<file path="src/rtl/xbee_tx_sequencer.sv">
// rtl/xbee_tx_sequencer.sv - round-robin byte arbiter and baud sequencer for the XBee frame encoder
module xbee_tx_sequencer #(
    parameter int TICK_DIV      = 5208,
    parameter int GAP_TICKS     = 2,
    parameter int TIMEOUT_TICKS = 15
) (
    input  logic       Clk,
    input  logic       Reset,
    input  logic       Enable,
    input  logic       Req0,
    input  logic [7:0] Data0,
    output logic       Ack0,
    input  logic       Req1,
    input  logic [7:0] Data1,
    output logic       Ack1,
    output logic [2:0] EncState,
    output logic [7:0] EncDin,
    output logic       TickTack,
    input  logic       EncRepeat,
    output logic       Busy,
    output logic       FrameDone,
    output logic       Error
);

    typedef enum logic [2:0] {
        IDLE = 3'd0,
        LOAD = 3'd1,
        PUSH = 3'd2,
        SEND = 3'd3,
        GAP  = 3'd4
    } state_t;

    // A zero-length gap still costs one cycle so IDLE is never re-entered straight from SEND.
    localparam int          GAP_CYCLES = (GAP_TICKS == 0) ? 1 : GAP_TICKS * TICK_DIV;
    localparam logic [15:0] BAUD_LAST  = 16'(TICK_DIV - 1);
    localparam logic [3:0]  TICK_LAST  = 4'(TIMEOUT_TICKS - 1);
    localparam logic [23:0] GAP_LAST   = 24'(GAP_CYCLES - 1);

    state_t      state;
    state_t      nextState;
    logic [15:0] baudCnt;
    logic [3:0]  tickCnt;
    logic [23:0] gapCnt;
    logic        loadSecond;
    logic        lastGrant;

    logic        grant;
    logic        grantIdx;
    logic        tick;
    logic        frameEnd;
    logic        timeout;

    // Arbitration and SEND-phase events decoded from the current state and counters.
    always_comb begin
        grant    = (state == IDLE) && Enable && (Req0 || Req1);
        grantIdx = (Req0 && Req1) ? ~lastGrant : Req1;
        frameEnd = (state == SEND) && EncRepeat;
        tick     = (state == SEND) && (baudCnt == BAUD_LAST) && !EncRepeat;
        timeout  = tick && (tickCnt == TICK_LAST);
    end

    // State register.
    always_ff @(posedge Clk or posedge Reset) begin
        if (Reset) begin
            state <= IDLE;
        end else begin
            state <= nextState;
        end
    end

    // Next-state selection and the state-decoded encoder controls.
    always_comb begin
        nextState = state;
        EncState  = 3'b111;
        TickTack  = 1'b0;
        Busy      = (state != IDLE);
        case (state)
            IDLE: begin
                if (grant) nextState = LOAD;
            end
            LOAD: begin
                EncState = 3'b001;
                if (loadSecond) nextState = PUSH;
            end
            PUSH: begin
                EncState  = 3'b011;
                nextState = SEND;
            end
            SEND: begin
                EncState = 3'b100;
                TickTack = tick;
                if (frameEnd) begin
                    nextState = GAP;
                end else if (timeout) begin
                    nextState = IDLE;
                end
            end
            GAP: begin
                if (gapCnt == GAP_LAST) nextState = IDLE;
            end
            default: begin
                nextState = IDLE;
            end
        endcase
    end

    // Phase counters; each one sits at zero outside its own state so entry always starts clean.
    always_ff @(posedge Clk or posedge Reset) begin
        if (Reset) begin
            loadSecond <= 1'b0;
            baudCnt    <= 16'd0;
            tickCnt    <= 4'd0;
            gapCnt     <= 24'd0;
        end else begin
            loadSecond <= (state == LOAD) && !loadSecond;
            if (state != SEND || baudCnt == BAUD_LAST) begin
                baudCnt <= 16'd0;
            end else begin
                baudCnt <= baudCnt + 16'd1;
            end
            if (state != SEND) begin
                tickCnt <= 4'd0;
            end else if (tick) begin
                tickCnt <= tickCnt + 4'd1;
            end
            if (state != GAP) begin
                gapCnt <= 24'd0;
            end else begin
                gapCnt <= gapCnt + 24'd1;
            end
        end
    end

    // Grant capture plus the one-cycle handshake and status pulses.
    always_ff @(posedge Clk or posedge Reset) begin
        if (Reset) begin
            Ack0      <= 1'b0;
            Ack1      <= 1'b0;
            EncDin    <= 8'd0;
            lastGrant <= 1'b1;
            FrameDone <= 1'b0;
            Error     <= 1'b0;
        end else begin
            Ack0      <= grant && !grantIdx;
            Ack1      <= grant && grantIdx;
            FrameDone <= frameEnd;
            Error     <= timeout;
            if (grant) begin
                EncDin    <= grantIdx ? Data1 : Data0;
                lastGrant <= grantIdx;
            end
        end
    end

endmodule
</file>
<file path="config.mk">
export PLATFORM = ihp-sg13g2
export DESIGN_NAME = xbee_tx_sequencer
export DESIGN_NICKNAME = d
export VERILOG_FILES = /design/src/rtl/xbee_tx_sequencer.sv
export SDC_FILE = /design/constraint.sdc
export NUM_CORES = 1
export LEC_CHECK = 0
export BUFFER_PORTS_ARGS = -buffer_cell sg13g2_buf_2
export CAP_MARGIN = 0
export CORE_ASPECT_RATIO = 0.5
export CORE_MARGIN = 20
export CORE_UTILIZATION = 59
export CTS_BUF_LIST = sg13g2_buf_8
export CTS_CLUSTER_DIAMETER = 50
export DETAILED_ROUTE_END_ITERATION = 10
export MAX_ROUTING_LAYER = Metal4
export PLACE_DENSITY_LB_ADDON = 0.08
export SYNTH_ARGS = -nofsm -noshare
export SYNTH_HDL_FRONTEND = slang
export SYNTH_SLANG_ARGS = --single-unit
</file>
<file path="constraint.sdc">
create_clock -name Clk -period 2.4 [get_ports Clk]
set_input_delay 0.72 -clock Clk [delete_from_list [all_inputs] [get_ports Clk]]
set_output_delay 0.72 -clock Clk [all_outputs]
set_load 0.005 [all_outputs]
</file>
-- After elaboration in Yosys (flattened, before gate mapping)
Cells that the tools add are included.
- register bits after elaboration: 61
- bits in latches: 0
- RAM bits: 0
- bits in read-only memories: 0
- input port bits: 22
- memories kept: 0
- add/subtract/negate cells: 3
- $mul: 0
- divide/modulo/power cells: 0
- $lt $le $gt $ge: 0
- eq/ne operators: 13
- shift operators: 0
- multiplexer cells: 14
- bitwise gates (word level): 1
- reductions and logical operators: 19
- operators by type and width (kind ; number):
    $add 24x1->24 const B ; 1
    $eq 24x14->1 const B ; 1
    $mux 24 ; 1
    $add 16x1->16 const B ; 1
    $eq 16x13->1 const B ; 1
    $mux 16 ; 1
    $mux 3 ; 5
    $pmux 3 s5 ; 1
    $logic_and 1x1->1 ; 10
    $pmux 3 s3 ; 1
    $mux 4 ; 2
    $mux 8 ; 1
    $eq 3x2->1 const B ; 2
    $ne 2x2->1 const B ; 3
    $ne 3x3->1 const B ; 2
    $add 4x1->4 const B ; 1
    $eq 4x4->1 const B ; 1
    $reduce_and 4->1 ; 1
    $eq 3x1->1 const B ; 1
    $eq 3x3->1 const B ; 1
    $logic_not 1->1 ; 3
    $logic_not 3->1 ; 1
    $ne 3x2->1 const B ; 1
    $reduce_bool 3->1 ; 1
    other kinds (4) ; 6

-- Depth between registers and ports, before layout
Gate-level depths: netlist of the first run.
- word-level depth: 7
- gate-level depth with buffers: 7
- mapped depth without buffers: 5

-- Worst setup path before layout of the first run
Ideal clock, no wire load.
- path kind: input to output
- from: input EncRepeat
- to: output TickTack
- data arrival time: 1.082 ns
- data required time: 1.680 ns
- slack: 0.598 ns
- cell stages on the path: 3
- buffers on the path: 0
- cells stage by stage: nand2b_1 > nor3_1 > and2_1
- cells in the longest elaborated chain, start to end: 3
- RTL lines (what ; RTL line ; source):
    from (decl) ; 19 ; input logic EncRepeat,
    $logic_not 1->1 ; 58 ; tick = (state == SEND) && (baudCnt == BAUD_LAST) && !EncRepeat;
    $logic_and 1x1->1 ; 58 ;
    $mux 1 ; 77 ; case (state)
    to (decl) ; 18 ; output logic TickTack,
No other way between the ends.

-- Worst setup path after layout of the first run
Same ends and word-level chain as after synthesis.

==> report_table.html, run 1 <==
<table>
<tr><th>Metric</th><th>Value</th></tr>
<tr><th colspan="2">Outcome</th></tr>
<tr><td>Result of the run</td><td>finished, violations left</td></tr>
<tr><td>Failing checks</td><td>max-fanout violations</td></tr>
<tr><th colspan="2">Synth</th></tr>
<tr><td>Post-synthesis share of cell area spent on and, or, nand and nor gates</td><td>between 20% and 30%</td></tr>
<tr><td>Main combinational cell family by area after synthesis</td><td>simple AND/OR/NAND/NOR gates</td></tr>
<tr><td>Post-synthesis cell count</td><td>roughly 320</td></tr>
<tr><td>Post-synthesis sequential element count</td><td>a little over 60</td></tr>
<tr><td>Post-synthesis compound-gate area fraction</td><td>between 4 and 5%</td></tr>
<tr><td>Summed instance area of the synthesized netlist</td><td>0.00568 mm2</td></tr>
<tr><td>Mean instance size in the synthesized netlist</td><td>17.9 um2</td></tr>
<tr><td>Count of distinct cell types in the synthesized netlist</td><td>29</td></tr>
<tr><td>Synth warnings</td><td>1</td></tr>
<tr><td>Leading register cell type out of synthesis</td><td>sg13g2_dfrbpq_1</td></tr>
<tr><td>Mux share of post-synthesis cell area</td><td>between 6 and 7%</td></tr>
<tr><td>Xor/xnor share of the synthesized area</td><td>a little over 7%</td></tr>
<tr><td>Mapped Nets</td><td>340</td></tr>
<tr><td>Register area share after synthesis</td><td>between 50% and 60%</td></tr>
<tr><th colspan="2">Timing</th></tr>
<tr><td>Final setup margin</td><td>roughly 370 ps</td></tr>
<tr><td>Slew at the pin closest to its max-slew limit</td><td>approximately 410 ps</td></tr>
<tr><td>Final number of hold-violating endpoints</td><td>0</td></tr>
<tr><td>Fin Setup TNS</td><td>0 ps</td></tr>
<tr><td>Final worst path period need</td><td>around 2000 ps</td></tr>
<tr><td>Pins Over Slew Limit</td><td>0</td></tr>
<tr><td>RSZ-0062 raised after global routing</td><td>false</td></tr>
<tr><td># setup viols final</td><td>0</td></tr>
<tr><td>Final critical-path share of the clock period</td><td>between 80% and 90%</td></tr>
<tr><td>Worst slew slack as a fraction of its limit</td><td>83.5%</td></tr>
<tr><td>Highest achievable clock rate</td><td>a little under 500 MHz</td></tr>
<tr><td>Max-fanout violation count</td><td>1</td></tr>
<tr><td>Worst Hold Margin</td><td>274 ps</td></tr>
<tr><td>Final Skew</td><td>between 3 and 4 ps</td></tr>
<tr><th colspan="2">Floorplan</th></tr>
<tr><td>Top-Level Pins</td><td>39</td></tr>
<tr><td>Placeable core region</td><td>a little under 0.009 mm2</td></tr>
<tr><td>Die Y-Extent</td><td>109 um</td></tr>
<tr><td>DIE WIDTH</td><td>~180 um</td></tr>
<tr><td>Effective utilization at floorplan</td><td>64.0%</td></tr>
<tr><td>Well-tap cell count</td><td>0</td></tr>
<tr><td>Total number of placement rows</td><td>17</td></tr>
<tr><td>Die Outline Area</td><td>roughly 0.020 mm2</td></tr>
<tr><th colspan="2">Clocking</th></tr>
<tr><td>Number of CTS-inserted buffers</td><td>17</td></tr>
<tr><td>Clock tree from TritonCTS</td><td>built</td></tr>
<tr><td>Clock slew at reported path FFs</td><td>about 30 ps</td></tr>
<tr><td>Clock tree buffer depth</td><td>2</td></tr>
<tr><td>Post-cts sizing count</td><td>0</td></tr>
<tr><td>Clock tree root buffer cell</td><td>sg13g2_buf_8</td></tr>
<tr><td>Clock sink count</td><td>61</td></tr>
<tr><td>Insertion delay of the later-clocked pin in the worst-skew pair</td><td>roughly 220 ps</td></tr>
<tr><td>Total of hold buffers inserted after clock tree synthesis</td><td>0</td></tr>
<tr><td>Post-CTS setup repair buffer count</td><td>0</td></tr>
<tr><td>CTS H-Tree Depth</td><td>4</td></tr>
<tr><th colspan="2">Critical path</th></tr>
<tr><td>Delay of the slowest critical-path stage</td><td>around 170 ps</td></tr>
<tr><td>Endpoint kind of the worst setup timing path</td><td>primary output</td></tr>
<tr><td>Worst setup path category</td><td>input port to primary output</td></tr>
<tr><td>Critical path data arrival time</td><td>about 1300 ps</td></tr>
<tr><td>Slowest CP cell</td><td>sg13g2_nor3_1</td></tr>
<tr><td>Required time of the critical path</td><td>about 1700 ps</td></tr>
<tr><td>CP max FO</td><td>4</td></tr>
<tr><td>Capturing point of the worst reg2reg path</td><td>baudCnt[6]$_DFF_PP0_</td></tr>
<tr><td>Cell family contributing the most delay on the critical path</td><td>simple AND/OR/NAND/NOR gates</td></tr>
<tr><td>Count of buffer and inverter cells on the critical path</td><td>2</td></tr>
<tr><td>Cell seen most often among critical-path stages</td><td>sg13g2_buf_2</td></tr>
<tr><td>Critical path, cell by cell</td><td>buf_2 -&gt; nand2b_1 -&gt; nor3_1 -&gt; and2_1 -&gt; buf_2</td></tr>
<tr><td>Beginning of the worst register-to-register path</td><td>state[0]$_DFFE_PP0P_</td></tr>
<tr><td>Startpoint Class</td><td>input port</td></tr>
<tr><td>Setup slack of the worst register-to-register path</td><td>approximately 1000 ps</td></tr>
<tr><td>Length in cells of the worst reg-to-reg path</td><td>7</td></tr>
<tr><th colspan="2">Detailed routing</th></tr>
<tr><td>Length of the first detailed-routing pass in iterations</td><td>4</td></tr>
<tr><td>Routed via count</td><td>about 2500</td></tr>
<tr><td>Wire length on Metal2</td><td>between 5 and 6 mm</td></tr>
<tr><td>Length of routed Metal4 wiring</td><td>between 200 and 250 um</td></tr>
<tr><td>Count of unresolved DRC violations after routing</td><td>0</td></tr>
<tr><td>Via count normalized by instance count</td><td>6.50</td></tr>
<tr><td>Routed wl Metal3</td><td>about 3.6 mm</td></tr>
<tr><td>Average routed wire per standard cell</td><td>roughly 25 um</td></tr>
<tr><td>Wire length after detailed routing</td><td>9.65 mm</td></tr>
<tr><td>Count of nets left with antenna violations after detail routing</td><td>0</td></tr>
<tr><td>Iteration-0 DRC count of the detailed router</td><td>181</td></tr>
<tr><th colspan="2">Placement</th></tr>
<tr><td>DPL Wire Length</td><td>approximately 7.2 mm</td></tr>
<tr><td>Number of buffers added on ports</td><td>38</td></tr>
<tr><td>Final weighted congestion in routability-driven placement</td><td>between 0.5 and 0.6</td></tr>
<tr><td>Setup slack after placement</td><td>between 300 and 400 ps</td></tr>
<tr><td>Number of placed instances, taps included</td><td>between 300 and 400</td></tr>
<tr><td>Placed cell area</td><td>0.00606 mm2</td></tr>
<tr><th colspan="2">Cells and area</th></tr>
<tr><td>Final standard cell area without fillers</td><td>0.00648 mm2</td></tr>
<tr><td>Post-route non-filler standard cell count</td><td>approximately 380</td></tr>
<tr><td>Area added between synthesis and finish</td><td>14.0%</td></tr>
<tr><td>Diode insertion count for antenna repair</td><td>0</td></tr>
<tr><td>Final-stage net count</td><td>around 400</td></tr>
<tr><td>Fraction of layout instances using a drive strength above 1</td><td>between 10% and 20%</td></tr>
<tr><th colspan="2">Pwr</th></tr>
<tr><td>Worst-case vdd ir drop</td><td>roughly 0.0045 V</td></tr>
<tr><td>Pwr per Cell Area</td><td>between 400 and 500 mW/mm2</td></tr>
<tr><td>Total leakage power</td><td>about 0.19 uW</td></tr>
<tr><th colspan="2">Global route</th></tr>
<tr><td>GRT Total Usage</td><td>under 10%</td></tr>
<tr><td>Pin count of the biggest net entering global routing</td><td>17</td></tr>
<tr><td>Global-route wire length before repair</td><td>roughly 16 mm</td></tr>
<tr><td>GRT Residual Overflow</td><td>0</td></tr>
<tr><td>Antenna violations before repair</td><td>0</td></tr>
<tr><td>Number of global-route vias before repair</td><td>2502</td></tr>
<tr><th colspan="2">Min path</th></tr>
<tr><td>Start point of the worst min-delay path</td><td>loadSecond$_DFF_PP0_</td></tr>
<tr><td>Number of instances on the worst hold path</td><td>1</td></tr>
<tr><td>Classification of the worst-slack hold path</td><td>flop to flop</td></tr>
<tr><td>Worst Hold End</td><td>loadSecond$_DFF_PP0_</td></tr>
<tr><th colspan="2">Job</th></tr>
<tr><td>Maximum capacitance violations</td><td>0</td></tr>
</table>
state kept, by name (all words and copies together), names as in the netlist:
register	flops
Error	1
baudCnt	16
loadSecond	1
state	3
gapCnt	24
Ack0	1
tickCnt	4
FrameDone	1
Ack1	1
EncDin	8
lastGrant	1
layout by cell type, fill, tap and decap left out, types with 2 or more instances in the layout:
cell type	n
sg13g2_or2_1	2
sg13g2_dfrbpq_1	61
sg13g2_xor2_1	11
sg13g2_nor3_1	19
sg13g2_o21ai_1	13
sg13g2_or3_1	5
sg13g2_nand3_1	12
sg13g2_a21o_1	4
sg13g2_inv_1	16
sg13g2_nor2b_1	8
sg13g2_buf_2	38
sg13g2_buf_1	22
sg13g2_nor4_1	11
sg13g2_and4_1	4
sg13g2_mux2_1	21
sg13g2_nor2_1	33
sg13g2_and2_1	12
sg13g2_nand2_1	17
sg13g2_and3_1	4
sg13g2_nand4_1	16
sg13g2_xnor2_1	17
sg13g2_buf_8	17
sg13g2_nand2b_1	4
sg13g2_a21oi_1	8
sg13g2_or4_1	3
per-stage QoR:
stage                     utilization [%]  power, uW
final                                73.0       2750
after global routing                 73.0       2840
after CTS                            73.0       2760
after detailed placement             68.3       1960
after global placement               68.3       1940
after floorplan                         -       1800
Yosys cell counts (11+ instances only):
| master | number | area share [%] |
|---|---|---|
| sg13g2_inv_1 | 13 | 1.2 |
| sg13g2_nand2_1 | 17 | 2.2 |
| sg13g2_xor2_1 | 11 | 2.8 |
| sg13g2_nor2_1 | 33 | 4.2 |
| sg13g2_mux2_1 | 21 | 6.7 |
| sg13g2_nand3_1 | 12 | 1.9 |
| sg13g2_dfrbpq_1 | 61 | 53 |
| sg13g2_nor3_1 | 19 | 3.0 |
| sg13g2_o21ai_1 | 13 | 2.1 |
| sg13g2_nand4_1 | 16 | 3.1 |
| sg13g2_nor4_1 | 11 | 2.1 |
| sg13g2_xnor2_1 | 17 | 4.3 |
| sg13g2_and2_1 | 12 | 1.9 |
where the power goes:
part | switching (uW) | internal, uW | total [uW]
Sequential | 51.6 | 1540 | 1590
Clock | 283 | 517 | 801
Combinational | 171 | 181 | 352
Total | 506 | 2240 | 2750
how the worst max path moves through the flow:
stage | startpoint | depth (start not counted) | to | slack, ps
after floorplan | Reset | 1 | Ack0$_DFF_PP0_ | 400
after global placement | EncRepeat | 5 | TickTack | 430
after detailed placement | EncRepeat | 5 | TickTack | 380
after CTS | EncRepeat | 5 | TickTack | 380
after global routing | EncRepeat | 5 | TickTack | 310
final | EncRepeat | 5 | TickTack | 370
kinds of logic (layout without fill, tap and decap cells):
group	after synthesis	in the layout
AND/OR/NAND/NOR	154	154
flip-flops	61	61
XOR/XNOR	28	28
buffers and inverters	28	93
AO/OA/AOI/OAI	26	26
multiplexers	21	21
final cells by class:
cell class | instances | area [um2]
clock inverter | 3 | 16.3
timing repair buffer | 60 | 504
clock buffer | 17 | 401
multi-input combinational | 229 | 2500
inverter | 13 | 70.8
fill | 363 | 2400
sequential | 61 | 2990
per-layer routing:
| layer | share of wire, % | global-route usage, % | up-vias |
|---|---|---|---|
| Metal5 | 0 | - | - |
| Metal4 | 2.1 | 0 | 0 |
| Metal3 | 37 | 9.64 | 49 |
| Metal2 | 61 | 19.4 | 1152 |
| Metal1 | - | - | 1290 |
No activity file was read; power rests on OpenSTA's default activity.
==> run 2, diff against run 1 <==
--- a/config.mk
+++ b/config.mk
@@ -5,11 +5,12 @@
 export SDC_FILE = /design/constraint.sdc
 export NUM_CORES = 1
 export LEC_CHECK = 0
+export ABC_AREA = 1
 export BUFFER_PORTS_ARGS = -buffer_cell sg13g2_buf_2
 export CAP_MARGIN = 0
 export CORE_ASPECT_RATIO = 0.5
 export CORE_MARGIN = 20
-export CORE_UTILIZATION = 59
+export CORE_UTILIZATION = 58
 export CTS_BUF_LIST = sg13g2_buf_8
 export CTS_CLUSTER_DIAMETER = 50
 export DETAILED_ROUTE_END_ITERATION = 10
==> constraint.sdc (replaced) <==
create_clock -name Clk -period 2 [get_ports Clk]
set_input_delay 0.6 -clock Clk [delete_from_list [all_inputs] [get_ports Clk]]
set_output_delay 0.6 -clock Clk [all_outputs]
set_load 0.005 [all_outputs]
==> run 2 against run 1 <==
Net effect: the flow still finishes with violations (max-fanout violations); combinational power is 20% higher; first-iteration DRC count is 28% lower; die area is 6.2% lower; clock power is 19% higher; global-route usage is 0.26 points lower; register-to-register slack worse by 910 ps; critical endpoint is now baudCnt[15]$_DFF_PP0_; largest cell class unchanged; highest routed layer unchanged.
==> report_table.html, run 2 <==
<table>
<tr><th>Metric</th><th>Value</th></tr>
<tr><th colspan="2">Global route</th></tr>
<tr><td>Global-route wire length before repair</td><td>between 10 and 15 mm</td></tr>
<tr><td>GRT Residual Overflow</td><td>0</td></tr>
<tr><td>Antenna violations before repair</td><td>0</td></tr>
<tr><td>Pin count of the biggest net entering global routing</td><td>17</td></tr>
<tr><td>GRT Total Usage</td><td>a little under a tenth</td></tr>
<tr><td>Number of global-route vias before repair</td><td>2430</td></tr>
<tr><th colspan="2">Clocking</th></tr>
<tr><td>Clock sink count</td><td>61</td></tr>
<tr><td>Number of CTS-inserted buffers</td><td>17</td></tr>
<tr><td>Total of hold buffers inserted after clock tree synthesis</td><td>0</td></tr>
<tr><td>CTS H-Tree Depth</td><td>4</td></tr>
<tr><td>Clock tree root buffer cell</td><td>sg13g2_buf_8</td></tr>
<tr><td>Clock tree buffer depth</td><td>2</td></tr>
<tr><td>Clock slew at reported path FFs</td><td>30 ps</td></tr>
<tr><td>Insertion delay of the later-clocked pin in the worst-skew pair</td><td>220 ps</td></tr>
<tr><td>Clock tree from TritonCTS</td><td>built</td></tr>
<tr><th colspan="2">Floorplan</th></tr>
<tr><td>DIE WIDTH</td><td>approximately 170 um</td></tr>
<tr><td>Die Outline Area</td><td>0.0184 mm2</td></tr>
<tr><td>Placeable core region</td><td>between 0.007 and 0.008 mm2</td></tr>
<tr><td>Well-tap cell count</td><td>0</td></tr>
<tr><td>Total number of placement rows</td><td>16</td></tr>
<tr><td>Top-Level Pins</td><td>39</td></tr>
<tr><td>Die Y-Extent</td><td>between 100 and 150 um</td></tr>
<tr><td>Effective utilization at floorplan</td><td>a little under two thirds</td></tr>
<tr><th colspan="2">Critical path</th></tr>
<tr><td>Slowest CP cell</td><td>sg13g2_dfrbpq_1</td></tr>
<tr><td>Required time of the critical path</td><td>approximately 2100 ps</td></tr>
<tr><td>Critical path, cell by cell</td><td>nand2_1 -&gt; inv_1 -&gt; nand2_2 -&gt; nor2b_1 -&gt; nand2_2 -&gt; nor3_2 -&gt; nand2_1 -&gt; nor2b_2 -&gt; nand2_1 -&gt; nor2_2 -&gt; nand2_1 -&gt; nor2_1 -&gt; nand2_2 -&gt; nor2b_2 -&gt; nor2_1 -&gt; nor3_1</td></tr>
<tr><td>Worst setup path category</td><td>flop to flop</td></tr>
<tr><td>Cell seen most often among critical-path stages</td><td>sg13g2_nand2_1</td></tr>
<tr><td>Endpoint kind of the worst setup timing path</td><td>flop</td></tr>
<tr><td>Count of buffer and inverter cells on the critical path</td><td>1</td></tr>
<tr><td>Delay of the slowest critical-path stage</td><td>~200 ps</td></tr>
<tr><td>Setup slack of the worst register-to-register path</td><td>around 110 ps</td></tr>
<tr><td>Cell family contributing the most delay on the critical path</td><td>simple AND/OR/NAND/NOR gates</td></tr>
<tr><td>Startpoint Class</td><td>flop</td></tr>
<tr><td>Critical path data arrival time</td><td>~2000 ps</td></tr>
<tr><td>CP max FO</td><td>4</td></tr>
<tr><th colspan="2">Cells and area</th></tr>
<tr><td>Most common cell after layout, fill and taps aside</td><td>sg13g2_dfrbpq_1</td></tr>
<tr><td>Fraction of layout instances using a drive strength above 1</td><td>between 10% and 20%</td></tr>
<tr><td>Flip-flop count of the largest register, all copies and words added</td><td>24</td></tr>
<tr><td>Final core utilization</td><td>about three quarters</td></tr>
<tr><td>Final-stage net count</td><td>415</td></tr>
<tr><td>Area added between synthesis and finish</td><td>18.5%</td></tr>
<tr><td>Final standard cell area without fillers</td><td>a little over 0.006 mm2</td></tr>
<tr><td>Diode insertion count for antenna repair</td><td>0</td></tr>
<tr><td>Commonest non-fill, non-tap cells in the layout</td><td>61 x sg13g2_dfrbpq_1, 55 x sg13g2_nor2_1, 49 x sg13g2_inv_1</td></tr>
<tr><td>Largest registers ranked by flip-flop count</td><td>gapCnt x24, baudCnt x16, EncDin x8</td></tr>
<tr><td>Number of fill cells in the layout</td><td>~330</td></tr>
<tr><td>Most flop-heavy register</td><td>gapCnt</td></tr>
<tr><th colspan="2">Detailed routing</th></tr>
<tr><td>Via count normalized by instance count</td><td>roughly 5.8</td></tr>
<tr><td>Wire length after detailed routing</td><td>approximately 8.4 mm</td></tr>
<tr><td>Count of unresolved DRC violations after routing</td><td>0</td></tr>
<tr><td>Routed wl Metal3</td><td>about 3.7 mm</td></tr>
<tr><td>Length of routed Metal4 wiring</td><td>roughly 120 um</td></tr>
<tr><td>Wire length on Metal2</td><td>around 4.6 mm</td></tr>
<tr><td>Iteration-0 DRC count of the detailed router</td><td>130</td></tr>
<tr><td>Average routed wire per standard cell</td><td>21.3 um</td></tr>
<tr><td>Length of the first detailed-routing pass in iterations</td><td>4</td></tr>
<tr><td>Routed via count</td><td>between 2000 and 2500</td></tr>
<tr><td>Count of nets left with antenna violations after detail routing</td><td>0</td></tr>
<tr><th colspan="2">Synth</th></tr>
<tr><td>Yosys top cell by area</td><td>sg13g2_dfrbpq_1</td></tr>
<tr><td>Mapped Nets</td><td>339</td></tr>
<tr><td>Top cells by area in the synthesized netlist</td><td>sg13g2_dfrbpq_1 59%, sg13g2_nor2_1 8.1%, sg13g2_nor3_1 6.8%</td></tr>
<tr><td>Synth warnings</td><td>1</td></tr>
<tr><td>Register area share after synthesis</td><td>approximately three fifths</td></tr>
<tr><td>Summed instance area of the synthesized netlist</td><td>between 0.005 and 0.006 mm2</td></tr>
<tr><td>Fraction of post-synthesis cell area in the top cell type by area</td><td>roughly three fifths</td></tr>
<tr><td>Cell with the most instances after synthesis</td><td>sg13g2_dfrbpq_1</td></tr>
<tr><td>Post-synthesis sequential element count</td><td>61</td></tr>
<tr><td>Count of distinct cell types in the synthesized netlist</td><td>23</td></tr>
<tr><td>Commonest cells in the netlist</td><td>61 x sg13g2_dfrbpq_1, 57 x sg13g2_nor2_1, 46 x sg13g2_inv_1</td></tr>
<tr><td>Leading register cell type out of synthesis</td><td>sg13g2_dfrbpq_1</td></tr>
<tr><td>Post-synthesis cell count</td><td>approximately 320</td></tr>
<tr><td>Mean instance size in the synthesized netlist</td><td>approximately 16 um2</td></tr>
<tr><th colspan="2">Timing</th></tr>
<tr><td>Pins Over Slew Limit</td><td>0</td></tr>
<tr><td>Slew at the pin closest to its max-slew limit</td><td>between 200 and 300 ps</td></tr>
<tr><td>Max-fanout violation count</td><td>1</td></tr>
<tr><td>Highest achievable clock rate</td><td>around 530 MHz</td></tr>
<tr><td>Final critical-path share of the clock period</td><td>between 90% and 100%</td></tr>
<tr><td># setup viols final</td><td>0</td></tr>
<tr><td>Final Skew</td><td>3.63 ps</td></tr>
<tr><td>Worst slew slack as a fraction of its limit</td><td>approximately 90%</td></tr>
<tr><td>Final worst path period need</td><td>1890 ps</td></tr>
<tr><td>Final number of hold-violating endpoints</td><td>0</td></tr>
<tr><th colspan="2">Pwr</th></tr>
<tr><td>Worst-case vdd ir drop</td><td>between 0.004 and 0.005 V</td></tr>
<tr><td>Total leakage power</td><td>approximately 0.16 uW</td></tr>
<tr><td>Pwr per Cell Area</td><td>between 500 and 600 mW/mm2</td></tr>
<tr><th colspan="2">Min path</th></tr>
<tr><td>Classification of the worst-slack hold path</td><td>flop to flop</td></tr>
<tr><th colspan="2">Placement</th></tr>
<tr><td>Number of buffers added on ports</td><td>38</td></tr>
<tr><td>Final weighted congestion in routability-driven placement</td><td>0.698</td></tr>
<tr><td>DPL Wire Length</td><td>around 6.4 mm</td></tr>
<tr><td>Placed cell area</td><td>about 0.0056 mm2</td></tr>
<tr><th colspan="2">Outcome</th></tr>
<tr><td>Result of the run</td><td>finished, violations left</td></tr>
<tr><td>Failing checks</td><td>max-fanout violations</td></tr>
<tr><th colspan="2">Job</th></tr>
<tr><td>Maximum capacitance violations</td><td>0</td></tr>
</table>
[run 2: changes by cell type after synthesis, sizes merged, moves of 6 or more]
cell / previous run / this run
inv: 13 / 47
nor2: 33 / 57
nor3: 20 / 44
mux2: 21 / 1
xnor2: 17 / 0
buf: 15 / 4
and2: 12 / 2
xor2: 11 / 1
nand4: 16 / 7
nand2: 17 / 25
nand2b: 4 / 12
nor4: 12 / 4
a21oi: 8 / 15
nand3: 12 / 6
[run 2: area by class of cell]
type / instances / area [um2] / area share [%]
flip-flops and latches: 61 / 2990 / 49.5
multi-input cells: 205 / 1840 / 30.5
repair buffers: 61 / 528 / 8.74
clock buffers: 17 / 401 / 6.64
inverters: 47 / 269 / 4.44
clock inverters: 3 / 16.3 / 0.270
[run 2: worst paths after layout]
path / from / end / cells after the start
min reg2reg: loadSecond$_DFF_PP0_ / loadSecond$_DFF_PP0_ / 1
min in group asynchronous: Reset / gapCnt[12]$_DFF_PP0_ / 2
max in group asynchronous: Reset / Ack1$_DFF_PP0_ / 4
min: loadSecond$_DFF_PP0_ / loadSecond$_DFF_PP0_ / 1
max reg2reg: baudCnt[0]$_DFF_PP0_ / baudCnt[15]$_DFF_PP0_ / 16
max: baudCnt[0]$_DFF_PP0_ / baudCnt[15]$_DFF_PP0_ / 16
[run 2: kinds of logic (layout without fill, tap and decap cells)]
group,count (synthesis),in the layout,share of synthesized area (%)
AO/OA/AOI/OAI,33,33,5.94
XOR/XNOR,1,1,0.285
buffers and inverters,51,128,5.83
flip-flops,61,61,58.6
multiplexers,1,1,0.356
AND/OR/NAND/NOR,170,170,29.0
[run 2: layer usage]
layer	GRT usage (%)	up-vias	part of all wire, %
Metal1	-	1228	-
Metal2	16.4	1017	54
Metal3	11.3	32	44
Metal4	0	0	1.4
Metal5	-	-	0
[run 2: report_power, final]
part	internal, uW	switching (uW)
Clock	620	332
Sequential	1840	47.5
Combinational	184	239
Total	2650	618
[run 2: what timing repair did]
item | in CTS | in global routing
setup endpoints to repair | 0 | 8
hold endpoints to repair | 0 | 0
resized for setup | 0 | 7
setup buffers | 0 | 1
[run 2: through the flow]
| step | cells | setup TNS (ps) | hold slack [ps] | power [uW] | setup slack, ps |
|---|---|---|---|---|---|
| floorplan | 317 | 0 | 231 | 2130 | 122 |
| global route | 394 | -104 | 254 | 3390 | -104 |
| global placement | 373 | 0 | 239 | 2310 | 255 |
| finish | 394 | 0 | 247 | 3260 | 113 |
| detailed placement | 373 | 0 | 244 | 2330 | 73.4 |
| CTS | 393 | 0 | 251 | 3290 | 50.8 |
